==> src/rtl/cmos_dvp_pkg.sv <==
// Shared definitions for the DVP test-pattern source: pattern selects,
// colour-bar palette and FSM state encoding.
package cmos_dvp_pkg;

   localparam logic [1:0] PAT_BARS  = 2'd0;
   localparam logic [1:0] PAT_COORD = 2'd1;
   localparam logic [1:0] PAT_CHECK = 2'd2;
   localparam logic [1:0] PAT_SOLID = 2'd3;

   localparam logic [15:0] BAR_WHITE   = 16'hFFFF;
   localparam logic [15:0] BAR_YELLOW  = 16'hFFE0;
   localparam logic [15:0] BAR_CYAN    = 16'h07FF;
   localparam logic [15:0] BAR_GREEN   = 16'h07E0;
   localparam logic [15:0] BAR_MAGENTA = 16'hF81F;
   localparam logic [15:0] BAR_RED     = 16'hF800;
   localparam logic [15:0] BAR_BLUE    = 16'h001F;
   localparam logic [15:0] BAR_BLACK   = 16'h0000;

   typedef enum logic {
      ST_IDLE = 1'b0,
      ST_RUN  = 1'b1
   } state_t;

   function automatic logic [15:0] bar_colour(input logic [2:0] idx);
      logic [15:0] c;
      case (idx)
         3'd0:    c = BAR_WHITE;
         3'd1:    c = BAR_YELLOW;
         3'd2:    c = BAR_CYAN;
         3'd3:    c = BAR_GREEN;
         3'd4:    c = BAR_MAGENTA;
         3'd5:    c = BAR_RED;
         3'd6:    c = BAR_BLUE;
         default: c = BAR_BLACK;
      endcase
      return c;
   endfunction

endpackage

==> src/rtl/cmos_pattern_pixel.sv <==
// Combinational test-pattern map: (pattern, x, y, solid) -> RGB565 pixel.
module cmos_pattern_pixel
   import cmos_dvp_pkg::*;
#(
   parameter int H_ACTIVE = 640
) (
   input  logic [1:0]  pattern,
   input  logic [15:0] x,
   input  logic [7:0]  y,
   input  logic [15:0] solid,
   output logic [15:0] pixel
);

   localparam int BAR_W = (H_ACTIVE / 8 > 0) ? H_ACTIVE / 8 : 1;

   logic [15:0] bar_idx;

   always_comb begin
      bar_idx = x / 16'(BAR_W);
      pixel   = '0;
      case (pattern)
         PAT_BARS:  pixel = (bar_idx > 16'd7) ? bar_colour(3'd7) : bar_colour(bar_idx[2:0]);
         PAT_COORD: pixel = {y, x[7:0]};
         PAT_CHECK: pixel = (x[5] ^ y[5]) ? 16'hFFFF : 16'h0000;
         default:   pixel = solid;
      endcase
   end

endmodule

==> src/rtl/cmos_dvp_pattern_gen.sv <==
// OV7670-style DVP source: VSYNC/HREF timing plus RGB565 test patterns.
// Optional per-frame byte checksum enabled by macro CMOS_PATGEN_CHECKSUM_EN.
//
// state   | meaning
// --------+-----------------------------------------------------------
// ST_IDLE | outputs parked (VSYNC=1, HREF=0), waiting for iEnable
// ST_RUN  | h/v raster counters running, one frame at a time
module cmos_dvp_pattern_gen
   import cmos_dvp_pkg::*;
#(
   parameter int H_ACTIVE = 640,
   parameter int V_ACTIVE = 480,
   parameter int H_BLANK  = 144,
   parameter int VS_LINES = 3,
   parameter int V_BACK   = 17,
   parameter int V_FRONT  = 10
) (
   input  logic        CMOS_PCLK,
   input  logic        iRST_N,
   input  logic        iEnable,
   input  logic [1:0]  iPattern_sel,
   input  logic [15:0] iSolid,
   output logic        oCMOS_VSYNC,
   output logic        oCMOS_HREF,
   output logic [7:0]  oCMOS_DATA,
   output logic        oFrame_start,
   output logic [7:0]  oFrame_cnt,
   output logic [15:0] oFrame_sum
);

   localparam int H_TOTAL = 2 * H_ACTIVE + H_BLANK;
   localparam int V_TOTAL = VS_LINES + V_BACK + V_ACTIVE + V_FRONT;
   localparam int HW      = $clog2(H_TOTAL);
   localparam int VW      = $clog2(V_TOTAL);

   localparam logic [HW-1:0] H_LAST = HW'(H_TOTAL - 1);
   localparam logic [HW-1:0] H_ACT2 = HW'(2 * H_ACTIVE);
   localparam logic [VW-1:0] V_LAST = VW'(V_TOTAL - 1);
   localparam logic [VW-1:0] V_VS   = VW'(VS_LINES);
   localparam logic [VW-1:0] V_ACT0 = VW'(VS_LINES + V_BACK);
   localparam logic [VW-1:0] V_ACT1 = VW'(VS_LINES + V_BACK + V_ACTIVE);

   state_t        state_q, state_d;
   logic [HW-1:0] h_q, h_d;
   logic [VW-1:0] v_q, v_d;
   logic [1:0]    pat_q, pat_d;
   logic [15:0]   solid_q, solid_d;
   logic          frame_end;
   logic          frame_first;
   logic          started_q;
   logic          href_c;
   logic [15:0]   x_c;
   logic [7:0]    y_c;
   logic [15:0]   pixel_c;

   always_ff @(posedge CMOS_PCLK or negedge iRST_N) begin
      if (!iRST_N) begin
         state_q <= ST_IDLE;
         h_q     <= '0;
         v_q     <= '0;
         pat_q   <= PAT_BARS;
         solid_q <= '0;
      end else begin
         state_q <= state_d;
         h_q     <= h_d;
         v_q     <= v_d;
         pat_q   <= pat_d;
         solid_q <= solid_d;
      end
   end

   always_comb begin
      state_d   = state_q;
      h_d       = h_q;
      v_d       = v_q;
      pat_d     = pat_q;
      solid_d   = solid_q;
      frame_end = 1'b0;
      case (state_q)
         ST_IDLE: begin
            if (iEnable) begin
               state_d = ST_RUN;
               h_d     = '0;
               v_d     = '0;
               pat_d   = iPattern_sel;
               solid_d = iSolid;
            end
         end
         ST_RUN: begin
            if (h_q == H_LAST) begin
               h_d = '0;
               if (v_q == V_LAST) begin
                  frame_end = 1'b1;
                  v_d       = '0;
                  // Pattern and enable only take effect on frame boundaries
                  if (iEnable) begin
                     pat_d   = iPattern_sel;
                     solid_d = iSolid;
                  end else begin
                     state_d = ST_IDLE;
                  end
               end else begin
                  v_d = v_q + 1'b1;
               end
            end else begin
               h_d = h_q + 1'b1;
            end
         end
         default: state_d = ST_IDLE;
      endcase
   end

   assign frame_first = (state_q == ST_RUN) && (h_q == '0) && (v_q == '0);
   assign href_c      = (v_q >= V_ACT0) && (v_q < V_ACT1) && (h_q < H_ACT2);
   assign x_c         = 16'(h_q >> 1);
   assign y_c         = 8'(v_q - V_ACT0);

   cmos_pattern_pixel #(
      .H_ACTIVE (H_ACTIVE)
   ) u_pixel (
      .pattern (pat_q),
      .x       (x_c),
      .y       (y_c),
      .solid   (solid_q),
      .pixel   (pixel_c)
   );

   always_ff @(posedge CMOS_PCLK or negedge iRST_N) begin
      if (!iRST_N) begin
         oCMOS_VSYNC  <= 1'b1;
         oCMOS_HREF   <= 1'b0;
         oCMOS_DATA   <= '0;
         oFrame_start <= 1'b0;
         oFrame_cnt   <= '0;
         started_q    <= 1'b0;
      end else begin
         if (state_q == ST_RUN) begin
            oCMOS_VSYNC <= (v_q < V_VS);
            oCMOS_HREF  <= href_c;
            oCMOS_DATA  <= href_c ? (h_q[0] ? pixel_c[7:0] : pixel_c[15:8]) : 8'h00;
         end else begin
            oCMOS_VSYNC <= 1'b1;
            oCMOS_HREF  <= 1'b0;
            oCMOS_DATA  <= 8'h00;
         end
         // The very first frame after reset carries no start pulse
         oFrame_start <= frame_first & started_q;
         if (frame_first) started_q <= 1'b1;
         if (frame_end) oFrame_cnt <= oFrame_cnt + 8'd1;
      end
   end

`ifdef CMOS_PATGEN_CHECKSUM_EN
   logic [15:0] sum_acc_q;

   always_ff @(posedge CMOS_PCLK or negedge iRST_N) begin
      if (!iRST_N) begin
         sum_acc_q  <= '0;
         oFrame_sum <= '0;
      end else begin
         if (frame_first) sum_acc_q <= '0;
         else if (oCMOS_HREF) sum_acc_q <= sum_acc_q + {8'h00, oCMOS_DATA};
         if (frame_end) oFrame_sum <= sum_acc_q;
      end
   end
`else
   assign oFrame_sum = '0;
`endif

endmodule

==> config.mk <==
export PLATFORM = asap7
export DESIGN_NAME = cmos_dvp_pattern_gen
export DESIGN_NICKNAME = d
export VERILOG_FILES = /design/src/rtl/cmos_dvp_pkg.sv /design/src/rtl/cmos_pattern_pixel.sv /design/src/rtl/cmos_dvp_pattern_gen.sv
export SDC_FILE = /design/constraint.sdc
export NUM_CORES = 1
export LEC_CHECK = 0
export ABC_AREA = 0
export BUFFER_PORTS_ARGS = -buffer_cell BUFx2_ASAP7_75t_R
export CAP_MARGIN = 20
export CELL_PAD_IN_SITES_DETAIL_PLACEMENT = 2
export CELL_PAD_IN_SITES_GLOBAL_PLACEMENT = 2
export CORE_UTILIZATION = 39
export CORNER = BC
export DETAILED_ROUTE_END_ITERATION = 8
export PLACE_DENSITY_LB_ADDON = 0.1
export REMOVE_ABC_BUFFERS = 1
export SLEW_MARGIN = 30
export SYNTH_ARGS = -nofsm -noshare
export SYNTH_HDL_FRONTEND = slang
export SYNTH_HIERARCHICAL = 1
export SYNTH_MINIMUM_KEEP_SIZE = 0
export SYNTH_SLANG_ARGS = --single-unit
==> constraint.sdc <==
# times in ps, capacitances in fF
create_clock -name CMOS_PCLK -period 400 [get_ports CMOS_PCLK]
set_input_delay 20 -clock CMOS_PCLK [delete_from_list [all_inputs] [get_ports CMOS_PCLK]]
set_output_delay 20 -clock CMOS_PCLK [all_outputs]
set_load 1 [all_outputs]
==> asap7_excerpts/config.mk <==
# Excerpt of asap7/config.mk
# A value set with ?= is a default, which the design's own settings replace.
export DONT_USE_CELLS          = *x1p*_ASAP7* *xp*_ASAP7*
export DONT_USE_CELLS          += SDF* ICG*
export MIN_ROUTING_LAYER       ?= M2
export MIN_CLK_ROUTING_LAYER   ?= M4
export MAX_ROUTING_LAYER       ?= M7
==> asap7_excerpts/tech.lef <==
# Excerpt of asap7/lef/asap7_tech_1x_201209.lef
LAYER M2
  TYPE ROUTING ;
  DIRECTION HORIZONTAL ;
  WIDTH 0.018 ;
  PITCH 0.045 0.036 ;
END M2
LAYER M3
  TYPE ROUTING ;
  DIRECTION VERTICAL ;
  PITCH 0.036 ;
  WIDTH 0.018 ;
END M3
LAYER M4
  TYPE ROUTING ;
  DIRECTION HORIZONTAL ;
  PITCH 0.048 ;
  WIDTH 0.024 ;
END M4
LAYER M5
  TYPE ROUTING ;
  DIRECTION VERTICAL ;
  PITCH 0.048 ;
  WIDTH 0.024 ;
END M5
LAYER M6
  TYPE ROUTING ;
  DIRECTION HORIZONTAL ;
  PITCH 0.064 ;
  WIDTH 0.032 ;
END M6
LAYER M7
  TYPE ROUTING ;
  DIRECTION VERTICAL ;
  PITCH 0.064 ;
  WIDTH 0.032 ;
  TYPE ROUTING ;
  DIRECTION VERTICAL ;
END M7
# Excerpt of asap7/lef/asap7sc7p5t_28_R_1x_220121a.lef
SITE asap7sc7p5t
  CLASS CORE ;
  SIZE 0.054 BY 0.270 ;
END asap7sc7p5t
==> asap7_excerpts/setRC.tcl <==
# Excerpt of asap7/setRC.tcl
# Resistance in kohm and capacitance in fF, per um of wire. Final timing uses extracted values instead.
set_layer_rc -layer M2 -resistance 4.62311E-02 -capacitance 1.84542E-01
set_layer_rc -layer M3 -resistance 3.63251E-02 -capacitance 1.53955E-01
set_layer_rc -layer M4 -resistance 2.03083E-02 -capacitance 1.89434E-01
set_layer_rc -layer M5 -resistance 1.93005E-02 -capacitance 1.71593E-01
set_layer_rc -layer M6 -resistance 1.18619E-02 -capacitance 1.76146E-01
set_layer_rc -layer M7 -resistance 1.25311E-02 -capacitance 1.47030E-01
set_wire_rc -signal -resistance 3.23151E-02 -capacitance 1.73323E-01
set_wire_rc -clock -resistance 5.13971E-02 -capacitance 1.44549E-01
==> asap7_excerpts/cells.lib <==
/* An excerpt, not the whole library; the values are those that the flow read. It holds, for a
   selection of cell families, the type with the most instances after synthesis of run 1. Some cells
   of the worst setup path after layout of run 1 are included. Some of that path's arcs have their
   delay table, in full. Of an arc's conditions, only those that set its delay on the path are kept.
   The other tables are samples, cut to their first index points. Units and nominal conditions, the
   same in each file, are given once. Everything else is left out. */
/* asap7/lib/NLDM/asap7sc7p5t_AO_RVT_FF_nldm_211120.lib.gz */
library (asap7sc7p5t_AO_RVT_FF_nldm_211120) {
  delay_model : table_lookup;
  capacitive_load_unit (1,ff);
  leakage_power_unit : "1pW";
  time_unit : "1ps";
  voltage_unit : "1V";
  nom_temperature : 0;
  nom_voltage : 0.77;
  operating_conditions (PVT_0P77V_0C) {
    process : 1;
    temperature : 0;
    voltage : 0.77;
  }
  lu_table_template (delay_template_7x7_x1) {
    variable_1 : input_net_transition;
    variable_2 : total_output_net_capacitance;
  }
  power_lut_template (power_template_7x7_x1) {
    variable_1 : input_transition_time;
    variable_2 : total_output_net_capacitance;
  }
  cell (AO21x1_ASAP7_75t_R) {
    area : 0.08748;
    leakage_power () {
      value : 82.0151;
    }
    pin (Y) {
      direction : output;
      function : "(A1 * A2) + (B)";
      timing () {
        related_pin : "B";
        timing_sense : positive_unate;
        timing_type : combinational;
        when : "(!A1 * A2)";
        cell_fall (delay_template_7x7_x1) {
          index_1 ("5, 10, 20, 40, 80, 160, 320");
          index_2 ("0.72, 1.44, 2.88, 5.76, 11.52, 23.04, 46.08");
          values ( \
            "14.9859, 17.1689, 20.9613, 27.8794, 41.2786, 67.9014, 121.083", \
            "16.1007, 18.2854, 22.0666, 28.9953, 42.4014, 69.0261, 122.209", \
            "18.1893, 20.3957, 24.1997, 31.1317, 44.5267, 71.1549, 124.335", \
            "21.4145, 23.7052, 27.5874, 34.5734, 48.0512, 74.688, 127.859", \
            "26.231, 28.6314, 32.6428, 39.769, 53.2913, 80.0352, 133.199", \
            "33.7709, 36.3984, 40.5847, 47.8101, 61.3779, 88.0961, 141.433", \
            "45.2899, 48.1824, 52.787, 60.49, 74.245, 101.124, 154.347" \
          );
        }
      }
      internal_power () {
        related_pin : "B";
        when : "(!A1 * !A2)";
        rise_power (power_template_7x7_x1) {
          index_1 ("5, 10");
          index_2 ("0.72, 1.44");
          values ( \
            "0.124563, 0.130423", \
            "0.118582, 0.123404" \
          );
        }
      }
    }
    pin (A1) {
      direction : input;
      capacitance : 0.620008;
    }
    pin (A2) {
      direction : input;
      capacitance : 0.634173;
    }
    pin (B) {
      direction : input;
      capacitance : 0.634463;
    }
  }
}
/* asap7/lib/NLDM/asap7sc7p5t_INVBUF_RVT_FF_nldm_220122.lib.gz */
library (asap7sc7p5t_INVBUF_RVT_FF_nldm_211120) {
  cell (BUFx2_ASAP7_75t_R) {
    area : 0.0729;
    leakage_power () {
      value : 86.9786;
    }
    pin (Y) {
      direction : output;
      function : "A";
    }
    pin (A) {
      direction : input;
      capacitance : 0.577042;
    }
  }
  cell (INVx1_ASAP7_75t_R) {
    area : 0.04374;
    leakage_power () {
      value : 32.6162;
    }
    pin (Y) {
      direction : output;
      function : "!A";
    }
    pin (A) {
      direction : input;
      capacitance : 0.683716;
    }
  }
}
/* asap7/lib/NLDM/asap7sc7p5t_SIMPLE_RVT_FF_nldm_211120.lib.gz */
library (asap7sc7p5t_SIMPLE_RVT_FF_nldm_250407) {
  lu_table_template (delay_template_7x7) {
    variable_1 : input_net_transition;
    variable_2 : total_output_net_capacitance;
  }
  cell (AND2x2_ASAP7_75t_R) {
    area : 0.08748;
    cell_leakage_power : 91.3895;
    leakage_power () {
      value : 91.3895;
    }
    pin (Y) {
      direction : output;
      function : "(A * B)";
    }
    pin (A) {
      direction : input;
      capacitance : 0.565527;
    }
    pin (B) {
      direction : input;
      capacitance : 0.577011;
    }
  }
  cell (OR4x1_ASAP7_75t_R) {
    area : 0.10206;
    pin (Y) {
      direction : output;
      function : "(A) + (B) + (C) + (D)";
      timing () {
        related_pin : "A";
        timing_sense : positive_unate;
        timing_type : combinational;
        cell_fall (delay_template_7x7) {
          index_1 ("5, 10, 20, 40, 80, 160, 320");
          index_2 ("0.72, 1.44, 2.88, 5.76, 11.52, 23.04, 46.08");
          values ( \
            "21.6998, 24.5747, 29.284, 37.2037, 51.3206, 78.2612, 131.569", \
            "22.7491, 25.6279, 30.3266, 38.2458, 52.3677, 79.3021, 132.608", \
            "25.4538, 28.3186, 33.0125, 40.9382, 55.0602, 81.9959, 135.314", \
            "30.3312, 33.297, 38.0753, 46.0905, 60.2347, 87.1943, 140.498", \
            "37.6556, 40.5978, 45.3613, 53.4889, 67.9403, 95.1434, 148.431", \
            "48.9856, 52.0806, 56.9736, 65.1252, 79.5009, 106.748, 160.398", \
            "67.2928, 70.6477, 75.931, 84.2752, 98.6505, 125.812, 179.486" \
          );
        }
      }
    }
    pin (A) {
      direction : input;
      capacitance : 0.65693;
    }
    pin (B) {
      direction : input;
      capacitance : 0.613645;
    }
    pin (C) {
      direction : input;
      capacitance : 0.612334;
    }
    pin (D) {
      direction : input;
      capacitance : 0.630443;
    }
  }
}
/* asap7/lib/NLDM/asap7sc7p5t_SEQ_RVT_FF_nldm_220123.lib */
library (asap7sc7p5t_SEQ_RVT_FF_nldm_220123) {
  power_lut_template (passive_power_template_7x1) {
    variable_1 : input_transition_time;
  }
  cell (DFFASRHQNx1_ASAP7_75t_R) {
    area : 0.37908;
    leakage_power () {
      value : 190.671;
    }
    pin (QN) {
      direction : output;
      function : "IQN";
    }
    pin (CLK) {
      direction : input;
      capacitance : 0.503152;
      internal_power () {
        when : "(!D * !RESETN * !SETN * !QN)";
        rise_power (passive_power_template_7x1) {
          index_1 ("5, 10, 20");
          values ( \
            "0.3345, 0.32966, 0.324972" \
          );
        }
      }
    }
    pin (D) {
      direction : input;
      capacitance : 0.623429;
    }
    pin (RESETN) {
      direction : input;
      capacitance : 0.802909;
    }
    pin (SETN) {
      direction : input;
      capacitance : 1.16446;
    }
    ff (IQN,IQNN) {
      clear : "!SETN";
      clocked_on : "CLK";
      next_state : "!D";
      preset : "!RESETN";
    }
  }
}
# [Cells and area after synthesis of run 1, for the excerpt's cell types]
[synth_cell_usage] lib_cell="INVx1" n=68 area_um2=2.974
[synth_cell_usage] lib_cell="AO21x1" n=63 area_um2=5.511
[synth_cell_usage] lib_cell="DFFASRHQNx1" n=59 area_um2=22.366
[synth_cell_usage] lib_cell="AND2x2" n=57 area_um2=4.986
[synth_cell_usage] lib_cell="BUFx2" n=41 area_um2=2.989
[synth_cell_usage] lib_cell="OR4x1" n=18 area_um2=1.837
[synth_cell_usage] lib_cell="other types (42)" n=262 area_um2=29.874
[synth_cell_usage] lib_cell="all cells" n=568 area_um2=70.538

# [Worst setup path after layout of run 1, arc by arc]
# Extracted parasitics: loads include the wires, and delays are computed at the effective capacitance, not at the whole load.
[layout_path_start] kind="register -> register" launch_clock_arrival_ps=45.2
[layout_arcs] lib_cell="DFFASRHQNx1" pins="CLK to QN" edge_in_out="rise to fall" input_wire_delay_ps=0.0 in_slew_ps=14.1 fanout=6 load_fF=5.66 arc_delay_ps=58.4 t_out_ps=103.5
[layout_arcs] lib_cell="INVx1" pins="A to Y" edge_in_out="fall to rise" input_wire_delay_ps=0.7 in_slew_ps=41.3 fanout=13 load_fF=11.73 arc_delay_ps=45.4 t_out_ps=149.6
[layout_arcs] lib_cell="INVx1" pins="A to Y" edge_in_out="rise to fall" input_wire_delay_ps=3.4 in_slew_ps=79.1 fanout=7 load_fF=5.25 arc_delay_ps=33.2 t_out_ps=186.2
[layout_arcs] lib_cell="OR4x1" pins="A to Y" edge_in_out="fall to fall" input_wire_delay_ps=0.3 in_slew_ps=44.6 fanout=1 load_fF=1.39 arc_delay_ps=33.9 t_out_ps=220.4
[layout_arcs] lib_cell="AO31x2" pins="A2 to Y" edge_in_out="fall to fall" input_wire_delay_ps=0.2 in_slew_ps=14.1 fanout=2 load_fF=2.41 arc_delay_ps=17.4 t_out_ps=238.0
[layout_arcs] lib_cell="AND3x2" pins="A to Y" edge_in_out="fall to fall" input_wire_delay_ps=0.2 in_slew_ps=10.5 fanout=4 load_fF=3.89 arc_delay_ps=17.1 t_out_ps=255.3
[layout_arcs] lib_cell="OR3x1" pins="B to Y" edge_in_out="fall to fall" input_wire_delay_ps=0.4 in_slew_ps=13.3 fanout=1 load_fF=0.49 arc_delay_ps=20.2 t_out_ps=275.8
[layout_arcs] lib_cell="OA211x2" pins="B to Y" edge_in_out="fall to fall" input_wire_delay_ps=0.0 in_slew_ps=8.1 fanout=5 load_fF=4.18 arc_delay_ps=31.3 t_out_ps=307.1
[layout_arcs] lib_cell="OR3x2" pins="B to Y" edge_in_out="fall to fall" input_wire_delay_ps=0.6 in_slew_ps=18.9 fanout=1 load_fF=0.86 arc_delay_ps=25.8 t_out_ps=333.5
[layout_arcs] lib_cell="AND2x2" pins="B to Y" edge_in_out="fall to fall" input_wire_delay_ps=0.1 in_slew_ps=9.3 fanout=1 load_fF=0.85 arc_delay_ps=14.4 t_out_ps=348.0
[layout_arcs] lib_cell="AO21x1" pins="B to Y" edge_in_out="fall to fall" input_wire_delay_ps=0.1 in_slew_ps=6.1 fanout=1 load_fF=0.76 arc_delay_ps=15.3 t_out_ps=363.4
[layout_arcs] lib_cell="AND2x2" pins="B to Y" edge_in_out="fall to fall" input_wire_delay_ps=0.1 in_slew_ps=8.3 fanout=1 load_fF=0.93 arc_delay_ps=14.2 t_out_ps=377.6
[layout_capture] t_arrival_ps=377.7 required_time_ps=441.2 slack_ps=63.5

==> reports/qor.csv, run 1 <==
metric,value,unit
ios,56,
power_leakage,46.6,nW
post-cts-setup-buffers,0,
ir_worst_vdd,0.00219,V
ys_types,48,
drtPass1Iterations,5,
r2r_cells,11,
num_antenna_cells,0,
synthCells,568,
final_cell_mix,"BUFx2 (81), INVx1 (68), AO21x1 (63), DFFASRHQNx1 (59), TIEHIx1 (59)",
synth_xor_area_frac,0.0570,
drt-wirelength-per-cell,2.09,um
synth_adder_area_share,0.00372,
postCtsResizedCells,0,
overflow,0,
r2r_start,h_q[9],
clockBufferDepth,2,
r2r-end,oCMOS_DATA[7],
final_common_cell,BUFx2,
max_cap_violations,0,
synth_compound_area_frac,0.235,
fin_crit,337,ps
fin_skew,3.24,ps
cts.sinks,59,
synth_top_area_share,0.317,
viasPerCell,6.89,
critPathRequiredTime,441,ps
ys_ff_latch,59,
worstHoldStart,iEnable,
p_per_area,8850,nW/um^2
start_util,0.398,
via_count,5550,
min_to,state_q,
power,0.000718,W
die_y,15.4,um
numCtsBuffers,9,
rows,49,
rsz0062_at_grt,no,
syn_to_final_growth,15.1,%
fin_nets,726,
fmax,2.97,GHz
wl,1680,um
numPortBuffers,39,
setup_tns,0,ps
gp_congestion,0.548,
multi_input_area,40.3,um^2
grt_max_degree,41,
grt_usage,0.0870,
period_share,0.841,
synth_seq_area_share,0.317,
cp_data_arrival_time,378,ps
synth_comb_area_leader,simple AND/OR/NAND/NOR gates,
setup_viol_count_final,0,
ant_nets,0,
synth_area_leaders,"DFFASRHQNx1 (32%), AO21x1 (7.8%), AND2x2 (7.1%)",
die_area,239,um^2
critPathLaunchType,flop,
min_path_type,in2reg,
first_global_vias,5499,
cp_max_fo,13,
path_clk_slew,14,ps
die_w,15.4,um
drt_iter0_drc,138,
syn_avg_cell_area,0.124,um^2
regToRegSetupSlack,63,ps
clock_latency,47,ps
endpoint_kind,flop,
core,177,um^2
criticalPathCategory,reg2reg,
worst_pin_slew,98.2,ps
grt_pass1_wl,2730,um
outcome,completed,
final_hold_viol_count,0,
synth_area_leader_cell,DFFASRHQNx1,
drive_above_1_share,0.369,
hold-path-cell-count,3,
synthesis.area,70.5,um^2
yosys_warnings,33,
cts_tree,done,
seq_area,22.4,um^2
slew_violations,0,
drc,0,
h-tree-depth,3,
num-fill-cells,1209,
cts_root_buffer,BUFx4,
yosys.area_share.simple,0.275,
dp.final_hpwl,1200,um
slew_headroom,0.693,
==> area by class of cell <==
| type | instances | area share |
|---|---|---|
| clock inverter | 1 | 0.000898 |
| tap | 98 | 0.0352 |
| clock buffer | 13 | 0.0207 |
| tie | 93 | 0.0501 |
| multi-input combinational | 383 | 0.496 |
| timing repair buffer | 89 | 0.0821 |
| inverter | 70 | 0.0397 |
| sequential | 59 | 0.275 |
==> stage by stage <==
stage | cells | hold WS, ps | util | worst slack [ps] | cell area, um^2
floorplan | 605 | -5.79 | - | 83.5 | 69.9
detailed placement | 750 | 30.5 | 0.431 | 71.2 | 76.4
finish | 806 | 3.53 | 0.458 | 63.5 | 81.2
global placement | 750 | 30.2 | 0.431 | 78.1 | 76.4
global route | 806 | 0.430 | 0.458 | 53.4 | 81.2
CTS | 806 | 1.75 | 0.458 | 68.5 | 81.2
==> logic make-up (layout without fill, tap and decap cells) <==
| kind of cell | Yosys count | after routing |
|---|---|---|
| xor+xnor | 25 | 25 |
| compound gates | 151 | 151 |
| fa+ha+maj | 2 | 2 |
| flops | 59 | 59 |
| simple gates | 205 | 205 |
| other cells | 2 | 93 |
| buf+inv | 124 | 173 |
==> cells in the mapped netlist (all sizes together) <==
master	count
OA21	34
AO31	2
NAND3	4
OAI21	8
OA211	9
AOI221	3
XOR2	4
AO33	1
TIELO	1
NAND2	38
OR3	27
OR4	18
AND3	19
OA31	2
AO211	2
DFFASRHQN	59
AO221	9
AO32	5
NOR3	3
OR2	9
INV	70
NOR2	8
XNOR2	21
BUF	54
AO21	65
OAI22	2
AND4	11
AOI21	6
AO22	2
AND2	57
AND5	2
TIEHI	1
MAJ	2
OA22	1
OR5	9
==> per-layer routing <==
metal | vias up | track usage | wire length (um)
M7 | - | 0 | 0
M6 | 0 | 0 | 0
M5 | 0 | 0.0222 | 43
M4 | 46 | 0.0171 | 94
M3 | 203 | 0.192 | 894
M2 | 3189 | 0.188 | 651
M1 | 2112 | - | -
==> how the worst max path moves through the flow <==
stage / cells past startpoint / endpoint / from / slack, ps
final: 11 / oCMOS_DATA[7] / h_q[9] / 63
after global routing: 11 / oCMOS_DATA[7] / h_q[9] / 53
after CTS: 11 / oCMOS_DATA[7] / h_q[9] / 68
after detailed placement: 11 / oCMOS_DATA[7] / h_q[9] / 71
after global placement: 11 / oCMOS_DATA[4] / h_q[9] / 78
after floorplan: 11 / oCMOS_DATA[0] / h_q[8] / 83
==> sequential cells by signal, indices dropped and copies added (netlist names) <==
register,flops
h_q,11
oCMOS_DATA,8
oCMOS_HREF,1
oCMOS_VSYNC,1
oFrame_cnt,8
oFrame_start,1
pat_q,2
solid_q,16
started_q,1
state_q,1
v_q,9
==> report_power, final <==
| group | internal [W] | leakage (nW) | switching (W) | total (W) |
|---|---|---|---|---|
| clock | 0.000105 | 1.42 | 0.0000807 | 0.000186 |
| combinational | 0.000147 | 38.5 | 0.000149 | 0.000296 |
| sequential | 0.000208 | 6.76 | 0.0000286 | 0.000237 |
==> worst max-delay path, cell delays in order (launching register included) <==
cell and delay, ps:
DFFASRHQNx1 58, INVx1 45, INVx1 33, OR4x1 34
AO31x2 17, AND3x2 17, OR3x1 20, OA211x2 31
OR3x2 26, AND2x2 14, AO21x1 15, AND2x2 14
==> timing repair <==
item | CTS | global route
hold endpoints to repair | 38 | 0
hold buffers | 42 | 0
endpoints found under the setup margin | 0 | 0
(Power assumes the default switching activity.)
==> inputs of run 2 (changes only) <==
--- a/config.mk
+++ b/config.mk
@@ -10,7 +10,7 @@
 export CAP_MARGIN = 20
 export CELL_PAD_IN_SITES_DETAIL_PLACEMENT = 2
 export CELL_PAD_IN_SITES_GLOBAL_PLACEMENT = 2
-export CORE_UTILIZATION = 39
+export CORE_UTILIZATION = 35
 export CORNER = BC
 export DETAILED_ROUTE_END_ITERATION = 8
 export PLACE_DENSITY_LB_ADDON = 0.1
==> constraint.sdc (replaced) <==
# times in ps, capacitances in fF
create_clock -name CMOS_PCLK -period 285 [get_ports CMOS_PCLK]
set_input_delay 14.25 -clock CMOS_PCLK [delete_from_list [all_inputs] [get_ports CMOS_PCLK]]
set_output_delay 14.25 -clock CMOS_PCLK [all_outputs]
set_load 1 [all_outputs]
==> run 2 against run 1 <==
  * The flow now finishes with violations (hold timing)
  * Via count down 1.1%
  * Hold slack got worse by 8.8 ps
  * Critical path depth grew 1
  * Highest routed layer unchanged
  * Sequential cell count unchanged
  * Largest power group unchanged
  * Die area increased by 9.9%
  * Core utilization is 4.0 points lower
  * Clock-buffer cell count fell by 1
  * Largest cell class unchanged
==> reports/qor.csv, run 2 (synthesis gave the netlist of run 1 again) <==
metric,value,unit
endpoint_kind,flop,
post-cts-setup-buffers,0,
cp_data_arrival_time,320,ps
setup_tns,0,ps
min_path_type,in2async,
cp_common_cell,AND2x2,
reg.largest.list,"solid_q: 16 flops, h_q: 11 flops, v_q: 9 flops",
power_leakage,48.6,nW
rsz0062_at_grt,no,
rows,52,
cts_root_buffer,BUFx4,
start_util,0.355,
cp_max_fo,11,
outcome,"complete, but fails checks",
fin_crit,278,ps
overflow,0,
crit_family,simple AND/OR/NAND/NOR gates,
cpPeakStageDelay,46,ps
largest_reg_flops,16,
die_area,262,um^2
slew_violations,0,
r2r-end,oCMOS_DATA[3],
whs,-5.22,ps
fin_nets,742,
worst_pin_slew,164,ps
via_count,5487,
drt_iter0_drc,126,
clockBufferDepth,2,
grt_max_degree,60,
setup_viol_count_final,0,
ir_worst_vdd,0.00323,V
path_cells,"INVx2, BUFx6f, OR5x1, AND3x1, OA22x2, AO21x1, AND2x2, OA211x2, OR3x2, AND2x2, AO21x1, AND2x2",
numCtsBuffers,9,
r2r_cells,12,
p_per_area,12300,nW/um^2
max_cap_violations,0,
die_w,16.2,um
criticalPathCategory,reg2reg,
r2r_start,h_q[8],
grt_pass1_wl,2720,um
final_cell_mix,"BUFx2 (77), INVx1 (66), AO21x1 (63), DFFASRHQNx1 (59), TIEHIx1 (59)",
violations,hold timing,
slew_headroom,0.488,
critPathRequiredTime,328,ps
drc,0,
gp_congestion,0.583,
drive_above_1_share,0.388,
grt_usage,0.0793,
fmax,3.60,GHz
final_common_cell,BUFx2,
fin_util,0.418,
h-tree-depth,3,
timing.critical_path.buf_inv,2,
num_antenna_cells,0,
regMostFlops,solid_q,
numPortBuffers,39,
die_y,16.2,um
syn_to_final_growth,17.7,%
clock_latency,48,ps
cpMaxStageDelayCell,DFFASRHQNx1,
cts.sinks,59,
drt-wirelength-per-cell,2.04,um
drtPass1Iterations,3,
final_hold_viol_count,5,
ios,56,
path_clk_slew,16,ps
critPathLaunchType,flop,
wl,1690,um
regToRegSetupSlack,7,ps
first_global_vias,5488,
ant_nets,0,
period_share,0.974,
core,199,um^2
fin_skew,3.49,ps
cts_tree,done,
viasPerCell,6.62,
dp.final_hpwl,1270,um
-- run 2: cell types whose count changed in the layout (fill, tap and decap cells not counted), sizes merged --
| cell | before | now |
|---|---|---|
| BUF | 102 | 117 |
| INV | 71 | 73 |
-- run 2: metrics by stage --
| step | std cells | total power (W) | cell area [um^2] | worst slack, ps |
|---|---|---|---|---|
| after global routing | 829 | 0.00106 | 83.0 | 0.741 |
| after CTS | 829 | 0.00102 | 82.9 | 4.84 |
| after detailed placement | 776 | 0.000751 | 78.4 | 7.34 |
| final | 829 | 0.00102 | 83.0 | 7.36 |
| after global placement | 776 | 0.000745 | 78.4 | 10.8 |
| after floorplan | 605 | 0.000670 | 69.9 | -31.5 |
-- run 2: how the worst max path moves through the flow --
stage | start | to | slack (ps) | cells past startpoint
floorplan | h_q[8] | oCMOS_DATA[0] | -32 | 11
global placement | h_q[8] | oCMOS_DATA[4] | 11 | 11
detailed placement | h_q[8] | oCMOS_DATA[3] | 7 | 11
CTS | h_q[8] | oCMOS_DATA[3] | 5 | 11
global route | h_q[8] | oCMOS_DATA[3] | 0.7 | 12
finish | h_q[8] | oCMOS_DATA[3] | 7 | 12
-- run 2: where the power goes --
| part | leakage (nW) | internal [W] | switching (W) |
|---|---|---|---|
| combinational | 40.5 | 0.000219 | 0.000212 |
| sequential | 6.76 | 0.000292 | 0.0000396 |
| clock | 1.40 | 0.000136 | 0.000125 |
-- run 2: per-layer routing --
layer,global-route usage,routed length (um),share of wire,up-vias
M1,-,-,-,2145
M2,0.177,696,0.41,3124
M3,0.172,879,0.52,187
M4,0.0176,77,0.046,31
M5,0.0163,34,0.020,0
M6,0,0,0,0
M7,0,0,0,-
-- run 2: what timing repair did --
action                                  CTS  global route
resized for setup                         0             3
endpoints found under the setup margin    0             5
hold endpoints to repair                 19             0
hold buffers                             38             0
-- run 2: layout make-up --
cell class              count  area (um^2)
clock inverters             3        0.248
multi-input cells         383         40.3
fillers                  1346          116
well taps                 104         3.03
flip-flops and latches     59         22.4
tie cells                  93         4.07
clock buffers              12         1.50
inverters                  70         3.25
repair buffers            105         8.24
==> inputs of run 3 (changes only) <==
==> constraint.sdc (replaced) <==
# times in ps, capacitances in fF
create_clock -name CMOS_PCLK -period 250 [get_ports CMOS_PCLK]
set_input_delay 12.5 -clock CMOS_PCLK [delete_from_list [all_inputs] [get_ports CMOS_PCLK]]
set_output_delay 12.5 -clock CMOS_PCLK [all_outputs]
set_load 1 [all_outputs]
==> run 3 against run 2 <==
  * The run ends with setup timing unresolved
  * Sequential power increased by 12%
  * Fmax up 0.76%
  * Sequential cell count did not move
  * Critical path depth did not move
  * Design area rose by 5.1%
  * Combinational power up 25%
  * Clock power increased by 31%
  * Clock skew decreased by 0.77 ps
  * Register-to-register slack worse by 33 ps
==> reports/qor.csv, run 3 (synthesis gave the netlist of run 1 again) <==
metric,value,unit
criticalPathCategory,reg2reg,
syn_to_final_growth,23.7,%
regToRegSetupSlack,-26,ps
worst_pin_slew,94.1,ps
numCtsBuffers,9,
grt_pass1_wl,2860,um
viasPerCell,6.56,
startpoint,h_q[8],
fin_nets,785,
core,199,um^2
grt-busiest-layer,M3,
period_share,1.10,
path_clk_slew,16,ps
ant_nets,0,
final_hold_viol_count,0,
numPortBuffers,39,
grt_max_degree,28,
fin_crit,276,ps
violations,setup timing,
cts_root_buffer,BUFx4,
final_cell_mix,"BUFx2 (97), INVx1 (65), AO21x1 (62), DFFASRHQNx1 (59), TIEHIx1 (59)",
endpoint_kind,flop,
drtPass1Iterations,5,
drt_iter0_drc,120,
first_global_vias,5697,
setup_slack,-25.5,ps
overflow,0,
cp_data_arrival_time,319,ps
wl,1800,um
cpPeakStageDelay,46,ps
cts.sinks,59,
setup_viol_count_final,8,
clock_latency,47,ps
gp_congestion,0.581,
ir_worst_vdd,0.00276,V
outcome,"complete, but fails checks",
r2r-end,oCMOS_DATA[5],
cp_max_fo,6,
cp_common_cell,AND2x2,
num_antenna_cells,0,
clockBufferDepth,2,
die_y,16.2,um
p_per_area,14300,nW/um^2
max_cap_violations,0,
drc,0,
ios,56,
fin_skew,2.72,ps
final_common_cell,BUFx2,
die_area,262,um^2
grt_usage,0.0841,
dp_slack,-23.2,ps
critPathRequiredTime,294,ps
rows,52,
die_w,16.2,um
dp.final_hpwl,1300,um
drt-wirelength-per-cell,2.06,um
path_cells,"INVx2, BUFx6f, OR5x1, AND3x1, OA22x2, AO21x1, AND2x2, OA211x2, OR3x2, AND2x2, AO21x1, AND2x2",
fmax,3.63,GHz
reg.largest.list,"solid_q: 16 flops, h_q: 11 flops, v_q: 9 flops",
globalRoutem2Util,0.185,
drive_above_1_share,0.428,
power,0.00125,W
r2r_cells,12,
start_util,0.355,
m3_usage,0.185,
crit_end,oCMOS_DATA[5],
fin_util,0.439,
use_m4,0.0146,
cts_tree,done,
slew_headroom,0.706,
via_count,5730,
largest_reg_flops,16,
cpMaxStageDelayCell,DFFASRHQNx1,
slew_violations,0,
regMostFlops,solid_q,
rsz0062_at_grt,yes,
r2r_start,h_q[8],
power_leakage,52.7,nW
critPathLaunchType,flop,
h-tree-depth,3,
num-fill-cells,1353,
min_path_type,in2reg,
## run 3: how the worst min path moves through the flow
stage,from,end,slack (ps),depth (start not counted)
6_report,iSolid[14],solid_q[14],3,4
5_1_grt,iSolid[14],solid_q[14],0.04,4
4_1_cts,iSolid[9],solid_q[9],0.09,4
3_5_place_dp,iSolid[7],solid_q[7],29,2
3_3_place_gp,iSolid[9],solid_q[9],29,2
2_1_floorplan,iRST_N,oCMOS_VSYNC,-13,0
## run 3: critical path, delay by kind of cell (launching register included)
| family | cells | cell delay [ps] |
|---|---|---|
| AO/OA/AOI/OAI | 4 | 87 |
| AND/OR/NAND/NOR | 6 | 113 |
| buffers and inverters | 2 | 25 |
| flip-flops | 1 | 46 |
## run 3: area by class of cell
type / count / area, um^2 / area share
multi-input combinational: 383 / 40.5 / 0.464
sequential: 59 / 22.4 / 0.256
timing repair buffer: 148 / 11.9 / 0.137
tie: 93 / 4.07 / 0.0466
inverter: 70 / 3.27 / 0.0374
tap: 104 / 3.03 / 0.0348
clock buffer: 14 / 1.91 / 0.0219
clock inverter: 2 / 0.160 / 0.00184
## run 3: repair_timing
item,4_1_cts,5_1_grt
hold buffers,44,14
hold endpoints to repair,50,14
pin swaps,13,9
setup buffers,3,3
resized for setup,5,5
setup endpoints to repair,8,8
## run 3: metrics by stage
step / cells / TNS, ps / hold slack [ps] / cell area (um^2)
6_report: 873 / -177 / 2.57 / 87.3
5_1_grt: 873 / -241 / 0.0395 / 87.3
3_3_place_gp: 794 / -165 / 28.9 / 80.1
4_1_cts: 857 / -180 / 0.0904 / 85.9
2_1_floorplan: 605 / -1030 / -13.3 / 69.9
3_5_place_dp: 794 / -181 / 29.1 / 80.1
## run 3: report_power, final
part	internal (W)	switching [W]
registers	0.000333	0.0000402
logic	0.000279	0.000258
clock network	0.000197	0.000144
total	0.000808	0.000442
## run 3: routing by layer
layer | wire, um | share of wire | vias up
M4 | 83 | 0.046 | 40
M5 | 38 | 0.021 | 0
M1 | - | - | 2232
M6 | 0 | 0 | 0
M7 | 0 | 0 | -
M3 | 953 | 0.53 | 210
M2 | 723 | 0.40 | 3248
